$ cat src/rtl/demux1to4_stream.sv
// 1:4 stream demultiplexer: one registered slot per output channel, with saturating per-channel transfer counters.
// Define DEMUX_BROADCAST_EN to add in_bcast, which loads a word into all four slots at once.
module demux1to4_stream #(
  parameter int WIDTH = 4,
  parameter int CNT_W = 8
) (
  input  logic             clk,
  input  logic             rst,
  input  logic             in_valid,
  output logic             in_ready,
  input  logic [1:0]       in_sel,
  input  logic [WIDTH-1:0] in_data,
`ifdef DEMUX_BROADCAST_EN
  input  logic             in_bcast,
`endif
  output logic             out0_valid,
  output logic             out1_valid,
  output logic             out2_valid,
  output logic             out3_valid,
  input  logic             out0_ready,
  input  logic             out1_ready,
  input  logic             out2_ready,
  input  logic             out3_ready,
  output logic [WIDTH-1:0] out0_data,
  output logic [WIDTH-1:0] out1_data,
  output logic [WIDTH-1:0] out2_data,
  output logic [WIDTH-1:0] out3_data,
  output logic [CNT_W-1:0] cnt0,
  output logic [CNT_W-1:0] cnt1,
  output logic [CNT_W-1:0] cnt2,
  output logic [CNT_W-1:0] cnt3,
  input  logic             clr_cnt
);

  logic [3:0]       ready;
  logic [3:0]       open;
  logic [3:0]       acc;
  logic [3:0]       valid_q, valid_d;
  logic [WIDTH-1:0] data_q [4];
  logic [WIDTH-1:0] data_d [4];
  logic [CNT_W-1:0] cnt_q  [4];
  logic [CNT_W-1:0] cnt_d  [4];
  logic             bcast;
  logic             accept;

`ifdef DEMUX_BROADCAST_EN
  assign bcast = in_bcast;
`else
  assign bcast = 1'b0;
`endif

  assign ready = {out3_ready, out2_ready,
                  out1_ready, out0_ready};

  // A slot can take a word if empty or draining this cycle
  assign open = ~valid_q | ready;

  always_comb begin
    in_ready = open[in_sel];
    if (bcast) in_ready = &open;
  end

  assign accept = in_valid & in_ready;

  always_comb begin
    for (int n = 0; n < 4; n++) begin
      acc[n]     = accept &
                   (bcast | (in_sel == 2'(n)));
      valid_d[n] = acc[n] |
                   (valid_q[n] & ~ready[n]);
      data_d[n]  = acc[n] ? in_data : data_q[n];
      cnt_d[n]   = cnt_q[n];
      if (clr_cnt)
        cnt_d[n] = '0;
      else if (acc[n] && cnt_q[n] != '1)
        cnt_d[n] = cnt_q[n] + CNT_W'(1);
    end
  end

  always_ff @(posedge clk or posedge rst) begin
    if (rst) begin
      valid_q <= '0;
      for (int n = 0; n < 4; n++) begin
        data_q[n] <= '0;
        cnt_q[n]  <= '0;
      end
    end else begin
      valid_q <= valid_d;
      for (int n = 0; n < 4; n++) begin
        data_q[n] <= data_d[n];
        cnt_q[n]  <= cnt_d[n];
      end
    end
  end

  assign out0_valid = valid_q[0];
  assign out1_valid = valid_q[1];
  assign out2_valid = valid_q[2];
  assign out3_valid = valid_q[3];
  assign out0_data  = data_q[0];
  assign out1_data  = data_q[1];
  assign out2_data  = data_q[2];
  assign out3_data  = data_q[3];
  assign cnt0       = cnt_q[0];
  assign cnt1       = cnt_q[1];
  assign cnt2       = cnt_q[2];
  assign cnt3       = cnt_q[3];

endmodule

$ cat config.mk
export PLATFORM = asap7
export DESIGN_NAME = demux1to4_stream
export DESIGN_NICKNAME = d
export VERILOG_FILES = /design/src/rtl/demux1to4_stream.sv
export SDC_FILE = /design/constraint.sdc
export NUM_CORES = 1
export LEC_CHECK = 0
export BUFFER_PORTS_ARGS = -buffer_cell BUFx2_ASAP7_75t_R
export CAP_MARGIN = 20
export CELL_PAD_IN_SITES_DETAIL_PLACEMENT = 0
export CELL_PAD_IN_SITES_GLOBAL_PLACEMENT = 1
export CORE_MARGIN = 1
export CORE_UTILIZATION = 44
export CORNER = BC
export CTS_CLUSTER_DIAMETER = 8
export CTS_CLUSTER_SIZE = 14
export DETAILED_ROUTE_END_ITERATION = 10
export PLACE_DENSITY = 0.82
export SLEW_MARGIN = 0
export SYNTH_ARGS = -nofsm -noshare
export SYNTH_HDL_FRONTEND = slang
export SYNTH_SLANG_ARGS = --single-unit
export TNS_END_PERCENT = 1
$ cat constraint.sdc
# times in ps, capacitances in fF
create_clock -name clk -period 200 [get_ports clk]
set_clock_uncertainty 15 [all_clocks]
set_input_delay 20 -clock clk [delete_from_list [all_inputs] [get_ports clk]]
set_output_delay 20 -clock clk [all_outputs]
set_load 0.5 [all_outputs]
==> Yosys cells after proc, flatten, opt, wreduce, memory -nomap -nowiden <==
Cells that the tools add are included.
{ "totals": {"regBits": 52} }
{ "op_classes": {"mux": 10, "n_reduce_logical": 9, "n_eq_ne": 7, "addsub": 4, "bitwise_logic": 19, "n_lt_le_gt_ge": 1} }
{ "ops": {"columns": ["op", "n"], "rows": [
  ["$mux W8", 8],
  ["$add A8 B1 Y8 const B", 4],
  ["$ne A8 B8 Y1 const B", 4],
  ["$and A1 B1 Y1", 9],
  ["$reduce_bool A2 Y1", 4],
  ["$eq A2 B2 Y1 const B", 2],
  ["$logic_and A1 B1 Y1", 4],
  ["$not A1 Y1", 4],
  ["$not A4 Y4", 1],
  ["$or A1 B1 Y1", 4],
  ["$or A4 B4 Y4", 1],
  ["$lt A2 B3 Y1 const B", 1],
  ["$bmux W1 S2", 1],
  ["$eq A2 B1 Y1 const B", 1],
  ["$logic_not A2 Y1", 1],
  ["$mux W1", 1]
]} }

==> Logic depth before layout (Yosys ltp) <==
Gate-level depths: netlist of the first run.
{ "depth": {"word_depth": 9, "ltp_mapped": 6} }

==> Worst setup path before layout of the first run <==
OpenSTA, ideal clock, no wires.
{ "synth_timing": {"kind": "register to register", "start": "register cnt_q (netlist bit cnt3[0])", "end": "register cnt_q (netlist bit cnt3[6])", "t_arrival_ps": 171.8, "slack_ps": 7.2, "path_stages_with_launch": 6, "required_ps": 179.0, "synth_period_minus_slack_ps": 192.8, "cell_sequence": "DFFASRHQNx1 OR4x1 BUFx2 OR3x1 OR3x1 OA211x2"} }
{ "synth_via": {"elab_chain_cells": 3} }
{ "synth_lines": {"columns": ["item", "line", "rtl"], "rows": [
  ["start, declared", "41", "logic [CNT_W-1:0] cnt_q [4];"],
  ["start signal, assigned by index", "91", "cnt_q[n] <= cnt_d[n];"],
  ["$add A8 B1 Y8 or $ne A8 B8 Y1 (tied branches)", "76, 75", null],
  ["$mux W8 or $logic_and A1 B1 Y1 (tied branches)", "75", "else if (acc[n] && cnt_q[n] != '1)"],
  ["$mux W8 or $reduce_bool A2 Y1 (tied branches)", null, null]
]} }
Several ways; a longest one is shown, not always the timed one. The select of a mux whose other input is x is not followed.
A chain may end at the register's enable or synchronous reset.

==> Worst setup path after layout of the first run <==
{ "layout_timing": {"start": "register valid_q[0]", "end": "output in_ready"} }
{ "layout_via": {"elab_chain_cells": 4} }
{ "layout_lines": {"columns": ["item", "line", "rtl"], "rows": [
  ["start, declared", "38", "logic [3:0] valid_q, valid_d;"],
  ["start signal, assigned", "88", "valid_q <= valid_d;"],
  ["$not A4 Y4", "56", "assign open = ~valid_q | ready;"],
  ["$or A4 B4 Y4", "56", null],
  ["$bmux W1 S2", "59", "in_ready = open[in_sel];"],
  ["$mux W1 (not written as such)", "59", null],
  ["end, declared", "10", "output logic in_ready,"]
]} }
No other way between the ends. The select of a mux whose other input is x is not followed.

==> results of run 1 <==
[sequential cells by signal, indices dropped and copies added, names as in the netlist]
signal	cells
out0_data	4
cnt2	8
out2_data	4
cnt0	8
valid_q	4
out3_data	4
cnt3	8
out1_data	4
cnt1	8
[layout make-up]
type                            count  area, µm²
Fill cell                         544       35.9
Sequential cell                    52       19.7
Multi-Input combinational cell    183       18.3
Timing Repair Buffer              123       9.45
Inverter                           60       2.64
Tie cell                           52       2.27
Tap cell                           70       2.04
Clock buffer                        8       1.01
[layer usage]
layer	vias to the layer above	wire, µm	track usage (%)
M1	1317	-	-
M2	1875	331	18.4
M3	191	460	16.8
M4	52	80	2.28
M5	0	43	2.63
M6	0	0	0
M7	-	0	0
[worst max-delay path: stages, from the launching register on]
cell	delay, ps
DFFASRHQNx1	49
OR3x1	22
OA211x2	25
AO21x1	17
BUFx3	13
[report_power, final]
group / switching [µW] / internal, µW / total (µW)
Combinational: 88.2 / 95.6 / 184
Clock: 128 / 125 / 254
Sequential: 13.2 / 299 / 312
Total: 230 / 520 / 749
[what timing repair did]
| action | CTS | global route |
|---|---|---|
| setup endpoints to repair | 1 | 1 |
| setup buffers | 3 | 2 |
| hold buffers | 24 | 1 |
| gates resized for setup | 1 | 1 |
| endpoints found under the hold margin | 81 | 6 |
| pin swaps | 1 | 1 |
[cell usage after synthesis, types with 6 or more instances]
cell          n  area share, %
AO21x1       24            5.0
AND4x1        6            1.5
INVx1        59            6.2
AND3x1       16            3.4
OR4x1         9            2.2
NAND2x1      14            2.9
OAI21x1      12            3.4
OA211x2      13            3.6
NOR2x1       17            3.6
OA21x2       23            5.6
DFFASRHQNx1  52             47
OR3x1        13            2.7
OR2x2        12            2.5
BUFx2        11            1.9
[path summary, 6_finish.rpt]
path / end / slack [ps] / from / depth (start not counted)
setup / recovery: in_ready / -3 / valid_q[0] / 4
hold / removal: valid_q[0] / 1 / in_sel[1] / 4
setup reg to reg: cnt1[6] / 11 / cnt1[4] / 4
hold reg to reg: cnt2[7] / 27 / cnt2[7] / 1
max in group asynchronous: cnt1[3] / 118 / rst / 5
min in group asynchronous: cnt2[4] / 3 / rst / 5
[stage by stage]
step / setup TNS (ps) / hold slack (ps)
detailed placement: 0 / 26.5
CTS: -3.74 / 0.303
floorplan: 0 / 7.92
global placement: 0 / 26.3
global route: -9.96 / 1.15
finish: -2.85 / 1.13
[cell families (layout without fill, tap and decap cells)]
group,after synthesis,count (layout)
buffers and inverters,74,191
other,1,52
AO/OA/AOI/OAI,80,80
AND/OR/NAND/NOR,103,103
flip-flops,52,52
==> impl_metrics.json, run 1 <==
{
  "die_y_um": 11.7,
  "fmax_mhz": 4930,
  "start_kind": "register",
  "drt_iter0_markers": 72,
  "p_total_uw": 749,
  "cp.arrival_ps": 168,
  "route.detailed.drc": 0,
  "critPathKind": "register to output pin",
  "die_width_um": 11.7,
  "grt_start_max_net_pins": 53,
  "pre_cts_ws_ps": 16.2,
  "status": "complete, but fails checks",
  "synth_top_flop_cell": "DFFASRHQNx1",
  "post_drt_wl_per_cell_um": 1.67,
  "globalplace.congestion": 0.540,
  "powerDensity_mw_per_mm2": 13500,
  "ys_types": 28,
  "cp-end-kind": "output pin",
  "layout-drive-gt1-share_pct": 39.3,
  "clock_path_buffers": 2,
  "min_path_type": "input pin to register",
  "avgSynthCellArea_um2": 0.135,
  "h-tree-depth": 2,
  "max-cap-violations": 0,
  "peakVddDrop_mv": 4.77,
  "dpl.hpwl_um": 669,
  "cp_data_required_time_ps": 165,
  "grtUsageTotal_pct": 8.21,
  "grt_pass1_vias": 3201,
  "layout.cells.most_common": "BUFx2",
  "fp.coreArea_um2": 91.3,
  "synth_comb_area_leader": "simple AND/OR/NAND/NOR gates",
  "grt_pass1_wl_mm": 1.48,
  "synth_compound_gate_area_share_pct": 20.4,
  "p_leak_uw": 0.0289,
  "timing.final.ws_setup_ps": -2.85,
  "firstDrtPassIters": 4,
  "worst_pin_slew_ps": 146,
  "dpl.cell_count": 510,
  "hold_viol": 0,
  "portBuffers": 66,
  "post-route-period-util_pct": 101,
  "final_core_util_pct": 60.7,
  "violations": "negative setup slack",
  "rsz0062_at_grt": "true",
  "ys.warnings.count": 1,
  "period_needed_ps": 203,
  "vias": 3435,
  "cts_buffers": 5,
  "netlist_area_um2": 41.8,
  "num_antenna_cells": 0,
  "fp.dieArea_um2": 138,
  "clock_sinks": 52,
  "ant_nets": 0,
  "syn_inst": 310,
  "final_cell_mix": "BUFx2 (95), INVx1 (59), DFFASRHQNx1 (52), TIEHIx1 (52), BUFx3 (33)",
  "setup_viol": 1,
  "stdcell_count": 548,
  "cts_root_buf": "BUFx2",
  "grt-ovfl-total": 0,
  "nets": 491,
  "postRouteWirelength_um": 915,
  "start_util_pct": 45.7,
  "num_rows": 35,
  "slew_headroom_pct": 54.2,
  "vias_per_cell": 6.27,
  "pin_count": 67,
  "path_max_fanout": 2,
  "cts.clk_slew.worst_paths_ps": 34,
  "async_flop_share_pct": 100,
  "cts_tree": "built",
  "synth-xor-area-share_pct": 0,
  "yosys.area_share.adder_pct": 0,
  "area_growth_pct": 32.8,
  "synth-simple-area-share_pct": 23.3,
  "clk_latency_ps": 44,
  "ys_ff_latch": 52,
  "ys_seq_area_share_pct": 47.2,
  "fin_area_um2": 55.5,
  "slew_viol_final": 0,
  "dpl_cell_area_um2": 52.1
}
Note: power is estimated with default switching activity, not from simulation.
==> inputs of run 2 (changes only) <==
--- a/config.mk
+++ b/config.mk
@@ -5,6 +5,7 @@
 export SDC_FILE = /design/constraint.sdc
 export NUM_CORES = 1
 export LEC_CHECK = 0
+export ABC_AREA = 1
 export BUFFER_PORTS_ARGS = -buffer_cell BUFx2_ASAP7_75t_R
 export CAP_MARGIN = 20
 export CELL_PAD_IN_SITES_DETAIL_PLACEMENT = 0
@@ -15,7 +16,8 @@
 export CTS_CLUSTER_DIAMETER = 8
 export CTS_CLUSTER_SIZE = 14
 export DETAILED_ROUTE_END_ITERATION = 10
-export PLACE_DENSITY = 0.82
+export MAX_ROUTING_LAYER = M5
+export PLACE_DENSITY = 0.81
 export SLEW_MARGIN = 0
 export SYNTH_ARGS = -nofsm -noshare
 export SYNTH_HDL_FRONTEND = slang
==> run 2 against run 1 <==
Against the previous run: the flow still finishes with violations (negative setup slack); critical endpoint is now cnt2[6]; global-route usage increased by 2.2 points; sequential share of layout area decreased by 4.4 points; first-iteration DRC count decreased by 42%; critical path type is now register to register; highest routed layer unchanged; die area increased by 13%; setup slack improved by 1.2 ps; clock power decreased by 17%; power increased by 1.9%; critical path depth increased by 5; largest power group unchanged.
==> impl_metrics.json, run 2 <==
{
  "ys.warnings.count": 1,
  "slew_headroom_pct": 77.7,
  "hold_path_end": "valid_q[2]",
  "rsz0062_at_grt": "true",
  "nets": 574,
  "cts_root_buf": "BUFx2",
  "worst_hold_slack_ps": 1.96,
  "swShare_pct": 35.4,
  "path_max_fanout": 4,
  "worst_pin_slew_ps": 71.4,
  "cts_tree": "built",
  "p_seq_share_pct": 42.8,
  "syn_inst": 384,
  "ys_types": 21,
  "yosysMostFrequentCell": "NAND2x1",
  "hold_start": "in_valid",
  "powerDensity_mw_per_mm2": 12100,
  "area_growth_pct": 30.5,
  "dpl_cell_area_um2": 60.0,
  "start_util_pct": 45.2,
  "num_rows": 38,
  "ant_nets": 0,
  "ys_ff_latch": 52,
  "vias": 3732,
  "violations": "negative setup slack",
  "setup_viol": 11,
  "worstHoldPathCells": 5,
  "min_path_type": "input pin to register",
  "dpl.cell_count": 599,
  "avgSynthCellArea_um2": 0.126,
  "reg2reg_setup_slack_ps": -2,
  "p_clk_share_pct": 27.6,
  "peakVddDrop_mv": 3.76,
  "max-cap-violations": 0,
  "vias_per_cell": 5.86,
  "slew_viol_final": 0,
  "portBuffers": 66,
  "synth_common_cells": "NAND2x1 (73), INVx1 (67), NOR2x1 (58)",
  "p_sw_uw": 271,
  "layout.cells.most_common": "BUFx2",
  "grtUsageTotal_pct": 10.4,
  "cp-end-kind": "register",
  "final_cell_mix": "BUFx2 (95), NAND2x1 (72), INVx1 (66)",
  "cp.arrival_ps": 217,
  "intPower_uw": 493,
  "synth_compound_gate_area_share_pct": 15.4,
  "num_antenna_cells": 0,
  "synth_top_flop_cell": "DFFASRHQNx1",
  "drt_iter0_markers": 42,
  "grt_pass1_vias": 3590,
  "timing.final.ws_setup_ps": -1.66,
  "cp_data_required_time_ps": 215,
  "yosysTopAreaCell": "DFFASRHQNx1",
  "synth_comb_area_leader": "simple AND/OR/NAND/NOR gates",
  "post-route-period-util_pct": 101,
  "globalplace.congestion": 0.598,
  "hold_viol": 0,
  "clock_path_buffers": 2,
  "power_frac_comb_pct": 29.6,
  "worst_r2r_path_depth": 9,
  "ys_seq_area_share_pct": 40.6,
  "postRouteWirelength_um": 972,
  "fp.dieArea_um2": 156,
  "status": "complete, but fails checks",
  "netlist_area_um2": 48.6,
  "synth_area_leaders": "DFFASRHQNx1 (41%), NAND2x1 (13%), NOR2x1 (10%)",
  "synth_top_area_share_pct": 40.6,
  "r2r-end": "cnt2[6]",
  "h-tree-depth": 2,
  "start_kind": "register",
  "clock_sinks": 52,
  "stdcell_count": 637,
  "firstDrtPassIters": 2,
  "fp.coreArea_um2": 107,
  "fmax_mhz": 4960,
  "grt_start_max_net_pins": 35,
  "clk_latency_ps": 43,
  "synth-xor-area-share_pct": 0.991,
  "layout-drive-gt1-share_pct": 28.9,
  "synth-simple-area-share_pct": 35.0,
  "async_flop_share_pct": 100,
  "period_needed_ps": 202,
  "cts.clk_slew.worst_paths_ps": 35,
  "fin_tns_setup_ps": -12.1,
  "route.detailed.drc": 0,
  "fin_area_um2": 63.4,
  "timing.rr.start": "valid_q[1]",
  "die_y_um": 12.5,
  "yosys.area_share.adder_pct": 0,
  "grt_pass1_wl_mm": 1.62,
  "p_total_uw": 764,
  "critPathKind": "register to register",
  "die_width_um": 12.5,
  "post_drt_wl_per_cell_um": 1.53,
  "p_leak_uw": 0.0325,
  "pin_count": 67,
  "grt-ovfl-total": 0,
  "dpl.hpwl_um": 742,
  "cts_buffers": 5
}
## run 2: changes by cell type after synthesis, moves of 6 or more
| cell | previous run | this run |
|---|---|---|
| NAND2x1 | 14 | 73 |
| NOR2x1 | 17 | 58 |
| OA21x2 | 23 | 2 |
| OAI21x1 | 12 | 33 |
| OA211x2 | 13 | 0 |
| OR3x1 | 13 | 0 |
| OR4x1 | 9 | 0 |
| AOI21x1 | 4 | 12 |
| INVx1 | 59 | 67 |
| NOR3x1 | 3 | 10 |
| NAND3x1 | 0 | 6 |
## run 2: kinds of logic after synthesis
| group | count (synthesis) |
|---|---|
| other cells | 1 |
| flops | 52 |
| xor+xnor | 3 |
| simple gates | 180 |
| compound gates | 70 |
| buf+inv | 78 |
## run 2: per-layer routing
layer	routed length [µm]	GRT usage, %	part of all wire, %	up-vias
M1	-	-	-	1477
M2	395	18.7	41	2044
M3	455	15.6	47	174
M4	78	2.47	8.0	37
M5	42	2.61	4.3	0
M6	0	-	0	0
M7	0	-	0	-
## run 2: worst max path at each step
stage | startpoint | endpoint | slack [ps] | cells past startpoint
global route | valid_q[0] | in_ready | -11 | 6
global placement | in_sel[0] | cnt0[0] | 6 | 9
detailed placement | in_sel[0] | cnt2[0] | 4 | 9
floorplan | valid_q[1] | cnt3[1] | -4 | 7
CTS | valid_q[3] | in_ready | -5 | 6
finish | valid_q[1] | cnt2[6] | -2 | 9
## run 2: worst max-delay path, cell delays in order (launching register included)
cell and delay [ps]:
DFFASRHQNx1 48, BUFx3 16, OAI21x1 12, AOI21x1 11
OAI21x1 15, BUFx3 20, NOR2x2 11, AOI21x1 20
NAND2x1 11, NAND2x1 9
## run 2: layout make-up
class / count / area [µm²]
Clock buffer: 7 / 0.714
Clock inverter: 1 / 0.0729
Fill cell: 630 / 44.1
Inverter: 68 / 3.03
Multi-Input combinational cell: 253 / 25.2
Sequential cell: 52 / 19.7
Tap cell: 76 / 2.22
Tie cell: 52 / 2.27
Timing Repair Buffer: 128 / 10.1
## run 2: stage by stage
step / setup slack, ps / util [%]
after global placement: 5.75 / 55.8
after global routing: -10.9 / 59.0
final: -1.66 / 59.0
after detailed placement: 4.04 / 55.8
after floorplan: -4.25 / -
after CTS: -4.54 / 58.6
## run 2: power groups by stage
stage | clock network [µW] | logic, µW | registers [µW]
finish | 211 | 226 | 327
floorplan | 0 | 132 | 334
CTS | 212 | 224 | 327
global route | 222 | 240 | 329
global placement | 0 | 207 | 335
detailed placement | 0 | 208 | 335
## run 2: repair_timing
action                     CTS  global route
hold endpoints to repair    73             0
setup buffers                4             2
setup endpoints to repair    1            37
hold buffers                24             0
pin swaps                    4             3
gates resized for setup      2             5
==> inputs of run 3 (changes only) <==
--- a/config.mk
+++ b/config.mk
@@ -11,13 +11,13 @@
 export CELL_PAD_IN_SITES_DETAIL_PLACEMENT = 0
 export CELL_PAD_IN_SITES_GLOBAL_PLACEMENT = 1
 export CORE_MARGIN = 1
-export CORE_UTILIZATION = 44
+export CORE_UTILIZATION = 40
 export CORNER = BC
 export CTS_CLUSTER_DIAMETER = 8
 export CTS_CLUSTER_SIZE = 14
 export DETAILED_ROUTE_END_ITERATION = 10
 export MAX_ROUTING_LAYER = M5
-export PLACE_DENSITY = 0.81
+export PLACE_DENSITY = 0.78
 export SLEW_MARGIN = 0
 export SYNTH_ARGS = -nofsm -noshare
 export SYNTH_HDL_FRONTEND = slang
==> constraint.sdc (replaced) <==
# times in ps, capacitances in fF
create_clock -name clk -period 185 [get_ports clk]
set_clock_uncertainty 15 [all_clocks]
set_input_delay 18.5 -clock clk [delete_from_list [all_inputs] [get_ports clk]]
set_output_delay 18.5 -clock clk [all_outputs]
set_load 0.5 [all_outputs]
==> run 3 against run 2 <==
Against the previous run: the flow still finishes with violations (negative setup slack); critical path depth is the same; sequential cell count stayed put; clock power rose by 16%; largest cell class unchanged; sequential power grew 8.3%; cell count rose by 4.4%; largest power group unchanged; core utilization is 3.0 points lower; critical path type unchanged; power rose by 12%; highest routed layer unchanged; register-to-register slack got worse by 14 ps.
==> impl_metrics.json, run 3 (synthesized netlist as in run 2, its figures left out) <==
{
  "status": "complete, but fails checks",
  "violations": "negative setup slack",
  "post_drt_wl_per_cell_um": 1.52,
  "globalplace.congestion": 0.590,
  "fmax_mhz": 4980,
  "cts_root_buf": "BUFx4",
  "vias": 3759,
  "peakVddDrop_mv": 5.44,
  "rsz0062_at_grt": "true",
  "max-cap-violations": 0,
  "clock_path_buffers": 2,
  "grt-ovfl-total": 0,
  "cp-end-kind": "register",
  "area_growth_pct": 36.6,
  "path_max_fanout": 4,
  "firstDrtPassIters": 4,
  "cts.clk_slew.worst_paths_ps": 24,
  "clock_sinks": 52,
  "nets": 598,
  "grtUsageTotal_pct": 9.99,
  "cp_data_required_time_ps": 202,
  "pin_count": 67,
  "cts_buffers": 5,
  "grt_pass1_vias": 3659,
  "p_leak_uw": 0.0361,
  "final_cell_mix": "BUFx2 (89), NAND2x1 (72), INVx1 (67)",
  "hold_viol": 0,
  "route.detailed.drc": 0,
  "timing.final.ws_setup_ps": -15.7,
  "startpoint": "valid_q[1]",
  "drt_iter0_markers": 46,
  "h-tree-depth": 2,
  "post-route-period-util_pct": 108,
  "grt_start_max_net_pins": 53,
  "cts_tree": "built",
  "start_util_pct": 41.0,
  "start_kind": "register",
  "layout.cells.most_common": "BUFx2",
  "min_path_type": "input pin to register",
  "period_needed_ps": 201,
  "fin_tns_setup_ps": -413,
  "num_antenna_cells": 0,
  "fp.dieArea_um2": 169,
  "portBuffers": 66,
  "timing.rr.start": "valid_q[1]",
  "num_rows": 40,
  "layout-drive-gt1-share_pct": 32.6,
  "cp.arrival_ps": 217,
  "fin_area_um2": 66.3,
  "setup_viol": 49,
  "fp.coreArea_um2": 118,
  "powerDensity_mw_per_mm2": 12900,
  "clk_latency_ps": 46,
  "critPathKind": "register to register",
  "dpl.hpwl_um": 756,
  "vias_per_cell": 5.65,
  "grt_pass1_wl_mm": 1.67,
  "ant_nets": 0,
  "dpl_cell_area_um2": 62.2,
  "slew_viol_final": 0,
  "slew_headroom_pct": 77.0,
  "postRouteWirelength_mm": 1.01,
  "hold_start": "out2_ready",
  "die_y_um": 13.0,
  "die_width_um": 13.0,
  "worst_pin_slew_ps": 73.7
}
run 3: cell count changes in the layout (fill, tap and decap cells not counted), moves of 5 or more:
cell / previous run / this run
BUFx6f: 4 / 11
BUFx3: 33 / 51
BUFx4: 0 / 5
NOR2x1: 57 / 51
NOR2x2: 2 / 8
BUFx2: 95 / 89
run 3: what timing repair did:
| item | CTS | global route |
|---|---|---|
| hold endpoints to repair | 86 | 0 |
| setup buffers | 9 | 0 |
| setup endpoints to repair | 31 | 50 |
| hold buffers | 24 | 0 |
| pin swaps | 11 | 17 |
| gates resized for setup | 14 | 2 |
run 3: worst paths after layout:
check | endpoint | slack [ps] | cells after the start
worst min-delay path | valid_q[2] | 1 | 5
min in group asynchronous | out3_data[0] | 3 | 5
worst max-delay path | cnt2[6] | -16 | 9
worst min register to register | cnt3[7] | 31 | 1
worst max register to register | cnt2[6] | -16 | 9
max in group asynchronous | cnt1[5] | 129 | 5
run 3: worst max-delay path, stage by stage, from the launching register on:
cell	delay, ps
DFFASRHQNx1	48
BUFx3	17
OAI21x1	12
AOI21x1	9
OAI21x1	16
BUFx6f	18
NOR2x2	9
AOI21x1	21
NAND2x1	11
NAND2x1	9
run 3: final cells by class:
type,count,area [µm²]
fill,660,52.1
multi-input combinational,253,25.4
sequential,52,19.7
timing repair buffer,152,12.7
inverter,68,3.02
tap,80,2.33
tie,52,2.27
clock buffer,6,0.685
clock inverter,2,0.175
run 3: where the power goes:
part / switching, µW / internal [µW] / total (µW) / leakage (µW)
clock: 147 / 97.4 / 244 / 0.000663
combinational: 129 / 129 / 258 / 0.0300
sequential: 29.5 / 324 / 354 / 0.00547
total: 305 / 551 / 856 / 0.0361
run 3: metal layers:
layer / wire [µm] / vias to the layer above / global-route usage (%)
M1: - / 1526 / -
M2: 414 / 2017 / 17.9
M3: 489 / 180 / 15.4
M4: 74 / 36 / 2.08
M5: 31 / 0 / 1.98
M6: 0 / 0 / -
M7: 0 / - / -
run 3: through the flow:
stage          worst slack, ps  power (µW)  hold WS, ps  utilization, %  cells
2_1_floorplan            -19.3         504         6.42               -    435
3_3_place_gp             0.428         594         23.3            52.6    625
3_5_place_dp             -1.70         596         23.3            52.6    625
4_1_cts                  -11.9         860         1.05            55.9    665
5_1_grt                  -19.6         888        0.874            56.0    665
6_report                 -15.7         856         1.49            56.0    665
